$ cat src/rtl/recording_readout_if.sv
// Byte-stream output channel of the recording readout framer.
// Master drives a frame byte with valid/last; slave accepts with ready.
interface recording_readout_if;
  logic [7:0] m_data;
  logic       m_valid;
  logic       m_ready;
  logic       m_last;

  modport master (output m_data, output m_valid, output m_last, input m_ready);
  modport slave  (input m_data, input m_valid, input m_last, output m_ready);
endinterface

$ cat src/rtl/recording_readout.sv
// Frames one captured recording (header, timestamp, length, samples, XOR checksum)
// from the channel FIFO onto a valid/ready byte stream.
//
//   state | meaning
//   IDLE  | waiting for echo_pulse_detected; ts/len latched on the pulse
//   HDR   | presenting sync byte HDR_BYTE
//   TS_H  | presenting timestamp high byte
//   TS_L  | presenting timestamp low byte
//   LEN_H | presenting sample length high byte
//   LEN_L | presenting sample length low byte
//   DATA  | streaming len samples through the 2-entry skid buffer
//   CSUM  | presenting XOR checksum with m_last
module recording_readout #(
  parameter int         DATA_W   = 8,
  parameter int         LEN_W    = 13,
  parameter logic [7:0] HDR_BYTE = 8'hA5
) (
  input  logic              clk,
  input  logic              reset,
  input  logic              echo_pulse_detected,
  input  logic [LEN_W-1:0]  sample_length,
  input  logic [LEN_W-1:0]  timestamp,
  input  logic              fifo_empty,
  input  logic [DATA_W-1:0] fifo_q,
  output logic              fifo_rdreq,
  output logic              busy,
  output logic              overrun,
  recording_readout_if.master m
);

  typedef enum logic [2:0] {
    IDLE, HDR, TS_H, TS_L, LEN_H, LEN_L, DATA, CSUM
  } state_t;

  state_t            state_q, state_d;
  logic [LEN_W-1:0]  ts_q, len_q;
  logic [LEN_W-1:0]  rd_left_q, xfer_left_q;
  logic [DATA_W-1:0] skid0_q, skid1_q;
  logic [1:0]        skid_cnt_q;
  logic              inflight_q;
  logic [7:0]        csum_q;
  logic              overrun_q;
  logic              pop;
  logic              xfer;
  logic [2:0]        occ;
  logic [15:0]       ts_ext, len_ext;

  assign ts_ext  = 16'(ts_q);
  assign len_ext = 16'(len_q);
  assign busy    = (state_q != IDLE);
  assign overrun = overrun_q;
  assign xfer    = m.m_valid && m.m_ready;

  always_comb begin
    state_d    = state_q;
    m.m_valid  = 1'b0;
    m.m_data   = '0;
    m.m_last   = 1'b0;
    fifo_rdreq = 1'b0;
    pop        = 1'b0;
    occ        = '0;
    case (state_q)
      IDLE: begin
        if (echo_pulse_detected) state_d = HDR;
      end
      HDR: begin
        m.m_valid = 1'b1;
        m.m_data  = HDR_BYTE;
        if (m.m_ready) state_d = TS_H;
      end
      TS_H: begin
        m.m_valid = 1'b1;
        m.m_data  = ts_ext[15:8];
        if (m.m_ready) state_d = TS_L;
      end
      TS_L: begin
        m.m_valid = 1'b1;
        m.m_data  = ts_ext[7:0];
        if (m.m_ready) state_d = LEN_H;
      end
      LEN_H: begin
        m.m_valid = 1'b1;
        m.m_data  = len_ext[15:8];
        if (m.m_ready) state_d = LEN_L;
      end
      LEN_L: begin
        m.m_valid = 1'b1;
        m.m_data  = len_ext[7:0];
        if (m.m_ready) state_d = (len_q != '0) ? DATA : CSUM;
      end
      DATA: begin
        m.m_valid = (skid_cnt_q != 2'd0);
        m.m_data  = 8'(skid0_q);
        pop       = m.m_valid && m.m_ready;
        // Occupancy net of this cycle's pop keeps the pipe full at one byte per cycle.
        occ        = 3'(skid_cnt_q) + 3'(inflight_q) - 3'(pop);
        fifo_rdreq = !fifo_empty && (rd_left_q != '0) && (occ < 3'd2);
        if (pop && (xfer_left_q == LEN_W'(1))) state_d = CSUM;
      end
      CSUM: begin
        m.m_valid = 1'b1;
        m.m_last  = 1'b1;
        m.m_data  = csum_q;
        if (m.m_ready) state_d = IDLE;
      end
      default: state_d = IDLE;
    endcase
  end

  always_ff @(posedge clk) begin
    if (reset) begin
      state_q     <= IDLE;
      ts_q        <= '0;
      len_q       <= '0;
      rd_left_q   <= '0;
      xfer_left_q <= '0;
      skid0_q     <= '0;
      skid1_q     <= '0;
      skid_cnt_q  <= 2'd0;
      inflight_q  <= 1'b0;
      csum_q      <= 8'd0;
      overrun_q   <= 1'b0;
    end else begin
      state_q    <= state_d;
      inflight_q <= fifo_rdreq;
      if (state_q == IDLE && echo_pulse_detected) begin
        ts_q        <= timestamp;
        len_q       <= sample_length;
        rd_left_q   <= sample_length;
        xfer_left_q <= sample_length;
        csum_q      <= 8'd0;
      end
      if (busy && echo_pulse_detected) overrun_q <= 1'b1;
      if (xfer && state_q != CSUM) csum_q <= csum_q ^ m.m_data;
      if (fifo_rdreq) rd_left_q <= rd_left_q - LEN_W'(1);
      if (pop) xfer_left_q <= xfer_left_q - LEN_W'(1);
      // Push from the read issued last cycle; pop toward the head.
      case ({inflight_q, pop})
        2'b10: begin
          if (skid_cnt_q == 2'd0) skid0_q <= fifo_q;
          else skid1_q <= fifo_q;
          skid_cnt_q <= skid_cnt_q + 2'd1;
        end
        2'b01: begin
          skid0_q    <= skid1_q;
          skid_cnt_q <= skid_cnt_q - 2'd1;
        end
        2'b11: begin
          if (skid_cnt_q == 2'd2) begin
            skid0_q <= skid1_q;
            skid1_q <= fifo_q;
          end else begin
            skid0_q <= fifo_q;
          end
        end
        default: ;
      endcase
    end
  end

endmodule

$ cat src/flat_wrapper.sv
// flat-port wrapper written by rule: the top's interface ports become plain ports
module recording_readout_flat 
#(
  parameter int         DATA_W   = 8,
  parameter int         LEN_W    = 13,
  parameter logic [7:0] HDR_BYTE = 8'hA5
)
  (clk, reset, echo_pulse_detected, sample_length, timestamp, fifo_empty, fifo_q, fifo_rdreq, busy, overrun, m_m_data, m_m_valid, m_m_last, m_m_ready);
  recording_readout_if m_i ();
  input  logic clk;
  input  logic reset;
  input  logic echo_pulse_detected;
  input  logic [LEN_W-1:0] sample_length;
  input  logic [LEN_W-1:0] timestamp;
  input  logic fifo_empty;
  input  logic [DATA_W-1:0] fifo_q;
  output logic fifo_rdreq;
  output logic busy;
  output logic overrun;
  output wire logic [$bits(m_i.m_data)-1:0] m_m_data;
  output wire logic [$bits(m_i.m_valid)-1:0] m_m_valid;
  output wire logic [$bits(m_i.m_last)-1:0] m_m_last;
  input wire logic [$bits(m_i.m_ready)-1:0] m_m_ready;
  assign m_m_data = m_i.m_data;
  assign m_m_valid = m_i.m_valid;
  assign m_m_last = m_i.m_last;
  assign m_i.m_ready = m_m_ready;
  recording_readout #(.DATA_W(DATA_W), .LEN_W(LEN_W), .HDR_BYTE(HDR_BYTE)) u_core (.clk(clk), .reset(reset), .echo_pulse_detected(echo_pulse_detected), .sample_length(sample_length), .timestamp(timestamp), .fifo_empty(fifo_empty), .fifo_q(fifo_q), .fifo_rdreq(fifo_rdreq), .busy(busy), .overrun(overrun), .m(m_i));
endmodule
$ cat config.mk
export PLATFORM = ihp-sg13g2
export DESIGN_NAME = recording_readout_flat
export DESIGN_NICKNAME = d
export VERILOG_FILES = /design/src/rtl/recording_readout_if.sv /design/src/rtl/recording_readout.sv /design/src/flat_wrapper.sv
export SDC_FILE = /design/constraint.sdc
export NUM_CORES = 1
export LEC_CHECK = 0
export BUFFER_PORTS_ARGS = -buffer_cell sg13g2_buf_2
export CORE_ASPECT_RATIO = 0.8
export CORE_MARGIN = 22
export CORE_UTILIZATION = 30
export CTS_BUF_LIST = sg13g2_buf_8 sg13g2_buf_16
export DETAILED_ROUTE_END_ITERATION = 10
export HOLD_SLACK_MARGIN = 0.12
export PLACE_DENSITY_LB_ADDON = 0.12
export SKIP_CTS_REPAIR_TIMING = 1
export SLEW_MARGIN = 40
export SYNTH_ARGS = -nofsm -noshare
export SYNTH_HDL_FRONTEND = slang
export SYNTH_SLANG_ARGS = --single-unit
$ cat constraint.sdc
create_clock -name clk -period 1.2 [get_ports clk]
set_clock_uncertainty 0.1 [all_clocks]
set_input_delay 0.06 -clock clk [delete_from_list [all_inputs] [get_ports clk]]
set_output_delay 0.06 -clock clk [all_outputs]
set_load 0.01 [all_outputs]
; ---- Word level (Yosys, flattened, before mapping)
; Index checks and enable logic that the tools add are counted.
[word_totals]
ff_bits = 83
word_cells = 95
[classes]
addsub = 6
n_lt_le_gt_ge = 1
eq_ne = 24
mux = 27
bitwise_logic = 1
reduce_logical = 25
[op_table]
columns = cell, count
row1 = $pmux W8 S7, 1
row2 = $mux W8, 6
row3 = $mux W13, 3
row4 = $reduce_bool A13 Y1, 2
row5 = $sub A13 B1 Y13 const B, 2
row6 = $mux W3, 8
row7 = $pmux W3 S8, 1
row8 = $pmux W8 S3, 1
row9 = $ne A2 B2 Y1 const B, 8
row10 = $pmux W8 S2, 1
row11 = $eq A13 B1 Y1 const B, 1
row12 = $eq A3 B3 Y1 const B, 4
row13 = $reduce_bool A2 Y1, 6
row14 = $logic_and A1 B1 Y1, 8
row15 = $reduce_and A8 Y1, 1
row16 = $xor A8 B8 Y8, 1
row17 = $eq A2 B2 Y1 const B, 3
row18 = $eq A3 B2 Y1 const B, 2
row19 = $ne A2 B1 Y1 const B, 3
row20 = $reduce_bool A3 Y1, 2
row21 = $reduce_or A6 Y1, 1
row22 = $mux W1, 4
row23 = $pmux W2 S2, 1
row24 = $add A2 B1 Y3, 1
row25 = other kinds (13), 13

; ---- Logic depth before layout (Yosys ltp)
; Gate-level depths: netlist of the first run.
[logic_depth]
ltp_word = 7
depth_mapped = 10
mapped_depth_nobuf = 7

; ---- Least setup slack after synthesis of the first run
; No wires, ideal clock.
[synth_path]
path_kind = register to register
start = register u_core.state_q[0]
end = register u_core.xfer_left_q[8]
setup_ns = 0.126
arrival_ns = 1.057
slack_ns = -0.083
stages_incl_launch_ff = 9
path_buffers = 3
synth_period_minus_slack_ns = 1.283
cell_sequence = dfrbpq_1 -> buf_8 -> nand3b_1 -> buf_4 -> or4_2 -> buf_2 -> nor2_2 -> mux2_1 -> a21oi_1
[synth_via]
elab_chain_len = 3
[synth_rtl]
columns = item, line_no
row1 = from (decl), recording_readout.sv:35  ; state_t state_q, state_d;
row2 = from (signal assigned), recording_readout.sv:124  ; state_q <= state_d;
row3 = $eq A3 B3 Y1 / $logic_not A3 Y1 (equally long branches), "recording_readout.sv:62, recording_readout.sv:126"
row4 = $mux W1 / $logic_and A1 B1 Y1 (equally long branches), "recording_readout.sv:62, recording_readout.sv:126"
row5 = $mux W13 / $reduce_bool A2 Y1 (equally long branches), -
row6 = to (signal assigned), recording_readout.sv:130  ; xfer_left_q <= sample_length;
row7 = to (signal assigned), recording_readout.sv:136  ; if (pop) xfer_left_q <= xfer_left_q - LEN_W'(1);
row8 = to (decl), recording_readout.sv:37  ; logic [LEN_W-1:0] rd_left_q, xfer_left_q;
; Several ways; a longest one is shown, not always the timed one.
; A chain may end at the register's enable or synchronous reset.

; ---- Worst setup path in the final report of the first run
[layout_path]
start = register u_core.state_q[0]
end = output m_m_data[0]
[layout_via]
elab_chain_len = 2
[layout_rtl]
columns = item, line_no
row1 = "$eq A3 B3 Y1, or another cell as far along", recording_readout.sv:62  ; case (state_q)
row2 = $pmux W8 S7 (*), recording_readout.sv:62
row3 = to (decl), flat_wrapper.sv:20  ; output wire logic [$bits(m_i.m_data)-1:0] m_m_data;
; Mark *: on every way between the ends. The rest lies on a longest branch, timed or not.

==> results.md, run 1 <==
- GP Congestion: 0.4943
- GRT Overall Usage: 0.06319
- Cell Area, Synth: 8793 um^2
- Final setup fails: 88
- Starting Density: 0.3044
- Core area: 28,890 um^2
- Reg2reg setup slack: -0.20 ns
- GRT overflow: 0
- CP max FO: 8
- Post-Layout Cell Count: 928
- Relative slew slack: 0.9071
- # DRC: 0
- P per Cell Area: 631.9 nW/um^2
- Required time of the critical path: 1.04 ns
- Syn-to-layout area delta: 60.96%
- Post-Route WL: 22,610 um
- Avg Cell Area, Syn: 15.48 um^2
- Status: finished with violations
- Final setup TNS: -9.662 ns
- Worst-Margin Slew: 0.2328 ns
- Diodes inserted: 0
- Clk slew on worst S/H paths: 0.03 ns
- Gate Count Post-Synth: 568
- CP Capture Type: output port
- Sink Count: 83
- Fin crit share: 1.190
- 1st-iter DRT viols: 183
- CTS tree: done
- Yosys Warn Count: 1
- Max_cap viols: 0
- Multi-input logic area: 4659 um^2
- CTS root buf: buf_8
- Crit Path Class: register to output port
- Max-fanout violation count: 1
- # IOs: 52
- Reg area: 4077 um^2
- Final Hold Viols: 0
- Slack of the critical path: -0.2286 ns
- Startpoint Class: register
- Min-Delay Path Class: primary input to register
- RSZ-0062 raised after global routing: true
- Sequential share of the synthesized area: 0.4625
- First-pass GRT wire length: 33,040 um
- Number of port buffers: 51
- Fmax: 700.0 MHz
- Remaining antenna violation count: 0
- Failing checks: max-fanout violations, negative setup slack
- DIE AREA: 46,400 um^2
- Initial antenna violation count: 0
- Die width: 235.4 um
- Final layout net count: 956
- Clock Latency Late Sink: 0.30 ns
- Flops & latches, synth: 83
- Most frequent cells in the layout: buf_1, tiehi, dfrbpq_1, buf_2, nand2_2
- Tmin final: 1.429 ns
- Yosys cell types: 38
- P_leak: 1030 nW
- Well-tap cell count: 0
- DP Wirelength: 17,560 um
- DRT Pass-1 Iters: 4
- Most common cell after layout, fill and taps aside: buf_1
- Hold Worst Slack: 0.08514 ns
- Pre-CTS WS: -0.1656 ns
- Die H: 197.1 um
- Row Count: 40
- Routed WL per cell: 24.36 um
- Arrival time worst endpoint: 1.27 ns
- Placed cells: 815
- Core Util, Final: 0.4900
- TritonCTS buffer count: 17
- Clock tree buffer depth: 2
- DR vias: 4,913
- Layout cell share with drive strength beyond 1: 0.3190
- Largest net degree at the start of global routing: 17
- Worst vdd ir: 29.10 mV
- Vias per cell: 5.294
- # fillers: 1,727
- H-tree Lvls: 4
- Fin. max-slew vios: 0
- Number of global-route vias before repair: 5,007
## logic make-up (layout without fill, tap and decap cells)
family                    Yosys count  after routing  share of synthesized area
other                               1             83                  0.0008255
muxes                              15             15                    0.03550
xor gates and xnor gates           10             10                    0.01651
and+or+nand+nor                   268            268                     0.2683
AOI/OAI and AO/OA                 132            132                     0.1493
DFF                                83             83                     0.4625
buffers and inverters              59            337                    0.06707
## worst max-delay path: stages (launching register included)
cell      delay [ns]
dfrbpq_2        0.19
buf_8           0.08
buf_16          0.08
buf_16          0.07
nor2b_2         0.08
buf_1           0.07
a221oi_1        0.13
buf_2           0.13
buf_1           0.08
buf_2           0.08
## worst paths after layout
| check | start | end | cells after the start |
|---|---|---|---|
| max | u_core.state_q[0]$_SDFFE_PP0P_ | m_m_data[0] | 9 |
| min | fifo_empty | u_core.rd_left_q[9]$_SDFFE_PP0P_ | 6 |
| max reg2reg | u_core.state_q[2]$_SDFFE_PP0P_ | u_core.xfer_left_q[1]$_SDFFE_PP0P_ | 10 |
| min reg2reg | u_core.overrun$_SDFFE_PP0P_ | u_core.overrun$_SDFFE_PP0P_ | 2 |
## stage by stage
| stage | cell area (um^2) | power, mW |
|---|---|---|
| after global placement | 10890 | 5.301 |
| after floorplan | 9431 | 4.748 |
| final | 14150 | 8.943 |
| after global routing | 14150 | 9.272 |
| after CTS | 11710 | 8.347 |
| after detailed placement | 10890 | 5.317 |
## cell usage after synthesis
cell / n / area share
a21o_1: 4 / 0.0058
a21oi_1: 71 / 0.073
a21oi_2: 2 / 0.0033
a221oi_1: 9 / 0.015
a22oi_1: 23 / 0.028
and2_1: 23 / 0.024
and3_1: 1 / 0.0014
and4_1: 2 / 0.0033
buf_1: 14 / 0.012
buf_2: 15 / 0.015
buf_4: 2 / 0.0033
buf_8: 9 / 0.024
dfrbpq_1: 83 / 0.46
inv_1: 17 / 0.011
inv_2: 1 / 0.00083
inv_4: 1 / 0.0012
mux2_1: 13 / 0.027
mux4_1: 2 / 0.0087
nand2_1: 85 / 0.070
nand2b_1: 20 / 0.021
nand3_1: 23 / 0.024
nand3b_1: 10 / 0.014
nand4_1: 8 / 0.0099
nor2_1: 34 / 0.028
nor2_2: 5 / 0.0062
nor2b_1: 18 / 0.019
nor3_1: 18 / 0.019
nor3_2: 3 / 0.0056
nor4_1: 7 / 0.0087
o21ai_1: 23 / 0.024
or2_1: 3 / 0.0031
or2_2: 2 / 0.0025
or3_1: 2 / 0.0029
or4_1: 3 / 0.0050
or4_2: 1 / 0.0019
tiehi: 1 / 0.00083
xnor2_1: 6 / 0.0099
xor2_1: 4 / 0.0066
## layout make-up
cell class,instances,area share
clock buffers,17,0.05295
clock inverters,13,0.005000
inverters,19,0.008846
multi-input cells,425,0.3292
flip-flops and latches,83,0.2881
tie cells,83,0.04256
repair buffers,288,0.2733
## per-layer routing
layer   up-vias  wire [um]  track usage
Metal2     2169      11430       0.1380
Metal1     2678          -            -
Metal5        -          1            0
Metal4        2        281            0
Metal3       64      10890       0.1165
## sequential cells by signal (all words and copies together), names as in the netlist
name                count
u_core.len_q           13
u_core.rd_left_q       13
u_core.ts_q            13
u_core.xfer_left_q     13
u_core.csum_q           8
u_core.skid0_q          8
u_core.skid1_q          8
u_core.state_q          3
u_core.skid_cnt_q       2
u_core.inflight_q       1
u_core.overrun          1
## where the power goes
part	total (mW)	internal (mW)	switching, mW
registers	4.08	3.99	0.0909
clock network	2.99	2.03	0.964
logic	1.87	1.06	0.812
total	8.94	7.08	1.87
Note: power is estimated with default switching activity, not from simulation.
==> run 2: changes to the inputs <==
clock period = 1.79 ns   (was 1.2 ns; I/O delays follow)
==> results.md, run 2 (synthesis gave the netlist of run 1 again) <==
- Status: finished with violations
- Failing checks: max-fanout violations
- P per Cell Area: 485.2 nW/um^2
- Vias per cell: 5.615
- Fin crit share: 0.8858
- FF-to-FF Start: u_core.state_q[0]$_SDFFE_PP0P_
- Pre-CTS WS: 0.2857 ns
- Fin. max-slew vios: 0
- Syn-to-layout area delta: 27.59%
- Clk slew on worst S/H paths: 0.03 ns
- Arrival time worst endpoint: 1.40 ns
- Reg2reg setup slack: 0.29 ns
- Register-to-Register Path Depth: 7
- Core area: 28,890 um^2
- CP Buf/Inv Count: 4
- Worst setup startpoint: u_core.state_q[1]$_SDFFE_PP0P_
- TritonCTS buffer count: 17
- Relative slew slack: 0.8165
- Die width: 235.4 um
- Final Hold Viols: 0
- Max-fanout violation count: 1
- CTS root buf: buf_8
- Hold Worst Slack: 0.1820 ns
- GRT overflow: 0
- Sink Count: 83
- Startpoint Class: register
- Row Count: 40
- # IOs: 52
- Starting Density: 0.3044
- H-tree Lvls: 4
- Remaining antenna violation count: 0
- DRT Pass-1 Iters: 4
- GP Congestion: 0.4896
- Post-Route WL: 20,230 um
- Crit path cell chain: buf_1 -> buf_2 -> inv_2 -> a21oi_1 -> a221oi_1 -> buf_2
- 1st-iter DRT viols: 165
- Slack of the critical path: 0.2045 ns
- Most frequent cells in the layout: nand2_1, tiehi, dfrbpq_1, a21oi_1, buf_2
- DP Wirelength: 16,340 um
- Number of port buffers: 51
- Worst vdd ir: 6.207 mV
- Crit Path Class: register to output port
- Crit-path leading delay family: buffers and inverters
- Worst Hold Launch: u_core.overrun$_SDFFE_PP0P_
- Crit-path slowest cell: a221oi_1
- P_leak: 1160 nW
- Min-Delay Endpoint: u_core.overrun$_SDFFE_PP0P_
- CP Capture Type: output port
- Slowest stage delay, CP: 0.27 ns
- Initial antenna violation count: 0
- Fmax: 630.7 MHz
- Final layout net count: 810
- Wl on Metal2: 9942 um
- Number of global-route vias before repair: 4,655
- CP max FO: 8
- First-pass GRT wire length: 31,290 um
- Largest net degree at the start of global routing: 17
- Final setup fails: 0
- GRT Overall Usage: 0.06019
- Min-Delay Path Class: register to register
- Worst-Margin Slew: 0.4600 ns
- Tmin final: 1.586 ns
- Routed WL per cell: 25.87 um
- RSZ-0062 raised after global routing: true
- Well-tap cell count: 0
- DIE AREA: 46,400 um^2
- # DRC: 0
- Max Used Layer: Metal5
- CTS tree: done
- Die H: 197.1 um
- Crit-path most repeated cell: buf_2
- Diodes inserted: 0
- Layout cell share with drive strength beyond 1: 0.1202
- Required time of the critical path: 1.60 ns
- Most common cell after layout, fill and taps aside: nand2_1
- DR vias: 4,391
- Max_cap viols: 0
- Clock tree buffer depth: 2
- Hold Path Depth: 2
- WL Metal4: 111 um
- Clock Latency Late Sink: 0.31 ns
- Reg2reg end: u_core.csum_q[0]$_SDFFE_PP0P_
- DR WL Metal3: 10,110 um
## run 2: cell types whose count changed in the layout (fill, tap and decap cells not counted), moves of 39 or more
cell	change
buf_1	-68
nand2_1	+57
nand2_2	-57
a21oi_1	+44
a21oi_2	-44
buf_8	-39
## run 2: stage by stage
| stage | total power [mW] | TNS (ns) | util | cell area, um^2 | instances |
|---|---|---|---|---|---|
| floorplan | 3.183 | 0 | - | 9388 | 650 |
| global placement | 3.397 | 0 | 0.3371 | 9736 | 711 |
| detailed placement | 3.402 | 0 | 0.3371 | 9736 | 711 |
| CTS | 5.437 | 0 | 0.3655 | 10560 | 741 |
| global route | 5.689 | -0.01264 | 0.3884 | 11220 | 782 |
| finish | 5.443 | 0 | 0.3884 | 11220 | 782 |
## run 2: area by class of cell
| class | count | area (um^2) |
|---|---|---|
| fill | 1849 | 17670 |
| clock inverter | 13 | 70.76 |
| timing repair buffer | 142 | 1482 |
| inverter | 19 | 110.7 |
| tie | 83 | 602.4 |
| sequential | 83 | 4070 |
| clock buffer | 17 | 749.3 |
| multi-input combinational | 425 | 4133 |
## run 2: worst max path at each step
stage | to | slack (ns) | cells after the start
2_1_floorplan | u_core.xfer_left_q[8]$_SDFFE_PP0P_ | 0.51 | 8
3_3_place_gp | u_core.xfer_left_q[5]$_SDFFE_PP0P_ | 0.31 | 6
3_5_place_dp | u_core.rd_left_q[5]$_SDFFE_PP0P_ | 0.29 | 7
4_1_cts | m_m_data[0] | 0.06 | 6
5_1_grt | m_m_data[0] | -0.01 | 6
6_report | m_m_data[0] | 0.20 | 6
## run 2: report_power, final
group | switching [mW] | internal, mW | total, mW
combinational | 0.394 | 0.306 | 0.700
clock | 0.642 | 1.36 | 2.00
sequential | 0.0687 | 2.67 | 2.74
## run 2: worst min-delay path, stage by stage, from the launching register on
cell and delay [ns]:
dfrbpq_1 0.18, a21oi_1 0.04, nor2_1 0.03
## run 2: routing by layer
layer / track usage / vias to the layer above
Metal1: - / 2372
Metal5: 0 / -
Metal2: 0.1314 / 1971
Metal3: 0.1110 / 44
Metal4: 0.00009446 / 4
==> run 3: changes to the inputs <==
RECOVER_POWER = 50   (was not set)
==> results.md, run 3 (synthesis gave the netlist of run 1 again) <==
- # DRC: 0
- CP max FO: 8
- Min-Delay Path Class: register to register
- Clock Power Share: 0.368
- First-pass GRT wire length: 31,290 um
- Slowest stage delay, CP: 0.27 ns
- DR WL Metal3: 10,110 um
- GRT overflow: 0
- Layout cell share with drive strength beyond 1: 0.1189
- Reg area: 4070 um^2
- Status: finished with violations
- Worst vdd ir: 6.207 mV
- Core area: 28,890 um^2
- Pre-CTS WS: 0.2857 ns
- CTS root buf: buf_8
- Diodes inserted: 0
- Max-fanout violation count: 1
- P per Cell Area: 485.2 nW/um^2
- Multi-input logic area: 4133 um^2
- Vias per cell: 5.616
- Clk slew on worst S/H paths: 0.03 ns
- Remaining antenna violation count: 0
- Crit-path most repeated cell: buf_2
- Crit Path Class: register to output port
- Crit path cell chain: buf_1 -> buf_2 -> inv_2 -> a21oi_1 -> a221oi_1 -> buf_2
- Die width: 235.4 um
- Crit-path slowest cell: a221oi_1
- Fin. max-slew vios: 0
- # IOs: 52
- DR vias: 4,392
- Required time of the critical path: 1.60 ns
- Arrival time worst endpoint: 1.40 ns
- Worst-Margin Slew: 0.4600 ns
- Final Hold Viols: 0
- DP Wirelength: 16,340 um
- Clock Latency Late Sink: 0.31 ns
- Routed WL per cell: 25.87 um
- Syn-to-layout area delta: 27.57%
- CTS tree: done
- Slack of the critical path: 0.2045 ns
- Max_cap viols: 0
- Failing checks: max-fanout violations
- Crit-path leading delay family: buffers and inverters
- CP Capture Type: output port
- # fillers: 1,848
- Startpoint Class: register
- DRT Pass-1 Iters: 4
- GRT Overall Usage: 0.06019
- Seq pwr share: 0.503
- TritonCTS buffer count: 17
- Most frequent cells in the layout: nand2_1, tiehi, dfrbpq_1, a21oi_1, buf_2
- Final setup fails: 0
- Fmax: 630.7 MHz
- Largest net degree at the start of global routing: 17
- DIE AREA: 46,400 um^2
- Row Count: 40
- Most common cell after layout, fill and taps aside: nand2_1
- Post-Route WL: 20,230 um
- Initial antenna violation count: 0
- Fin crit share: 0.8858
- WL Metal4: 111 um
- Wl on Metal2: 9941 um
- 1st-iter DRT viols: 165
- Starting Density: 0.3044
- Sw Share: 0.2029
- Number of port buffers: 51
- Well-tap cell count: 0
- GP Congestion: 0.4896
- Die H: 197.1 um
- H-tree Lvls: 4
- Tmin final: 1.586 ns
- Hold Worst Slack: 0.1806 ns
- Number of global-route vias before repair: 4,655
- Cell internal pwr: 4.337 mW
- Sw Pwr: 1.104 mW
- Relative slew slack: 0.8165
- Clock tree buffer depth: 2
- CP Buf/Inv Count: 4
- P_leak: 1160 nW
- Combinational share of power: 0.128
- Sink Count: 83
- Final layout net count: 810
- RSZ-0062 raised after global routing: true
run 3: cell count changes in the layout (fill, tap and decap cells not counted):
cell	before	now
buf_1	45	46
buf_2	59	58
run 3: worst min-delay path: stages (launching register included):
cell and delay [ns]:
dfrbpq_1 0.17, a21oi_1 0.04, nor2_1 0.03
run 3: area by class of cell:
cell class                 count  share of cell area
timing repair buffer         142              0.1320
clock buffer                  17             0.06681
tie                           83             0.05370
multi-input combinational    425              0.3685
sequential                    83              0.3628
inverter                      19            0.009867
clock inverter                13            0.006309
run 3: power by group through the flow:
stage,clock (mW),sequential (mW),combinational [mW]
6_report,2.00,2.74,0.699
3_3_place_gp,0,2.76,0.638
4_1_cts,2.06,2.74,0.641
3_5_place_dp,0,2.76,0.638
2_1_floorplan,0,2.73,0.451
5_1_grt,2.16,2.75,0.778
run 3: routing by layer:
layer | global-route usage | vias up | part of all wire
Metal3 | 0.1110 | 44 | 0.50
Metal4 | 0.00009446 | 4 | 0.0055
Metal1 | - | 2372 | -
Metal2 | 0.1314 | 1972 | 0.49
Metal5 | 0 | - | 0.0031
run 3: final timing paths:
kind	start	to	slack, ns	cells after the start
min	u_core.overrun$_SDFFE_PP0P_	u_core.overrun$_SDFFE_PP0P_	0.18	2
max	u_core.state_q[1]$_SDFFE_PP0P_	m_m_data[0]	0.20	6
max reg2reg	u_core.state_q[0]$_SDFFE_PP0P_	u_core.csum_q[0]$_SDFFE_PP0P_	0.29	7
min reg2reg	u_core.overrun$_SDFFE_PP0P_	u_core.overrun$_SDFFE_PP0P_	0.18	2
run 3: per-stage QoR:
stage	util	instance area (um^2)	cells	total power, mW	setup TNS (ns)
after floorplan	-	9388	650	3.183	0
after global routing	0.3883	11220	782	5.688	-0.01264
after CTS	0.3655	10560	741	5.437	0
after detailed placement	0.3371	9736	711	3.402	0
final	0.3883	11220	782	5.443	0
after global placement	0.3371	9736	711	3.397	0
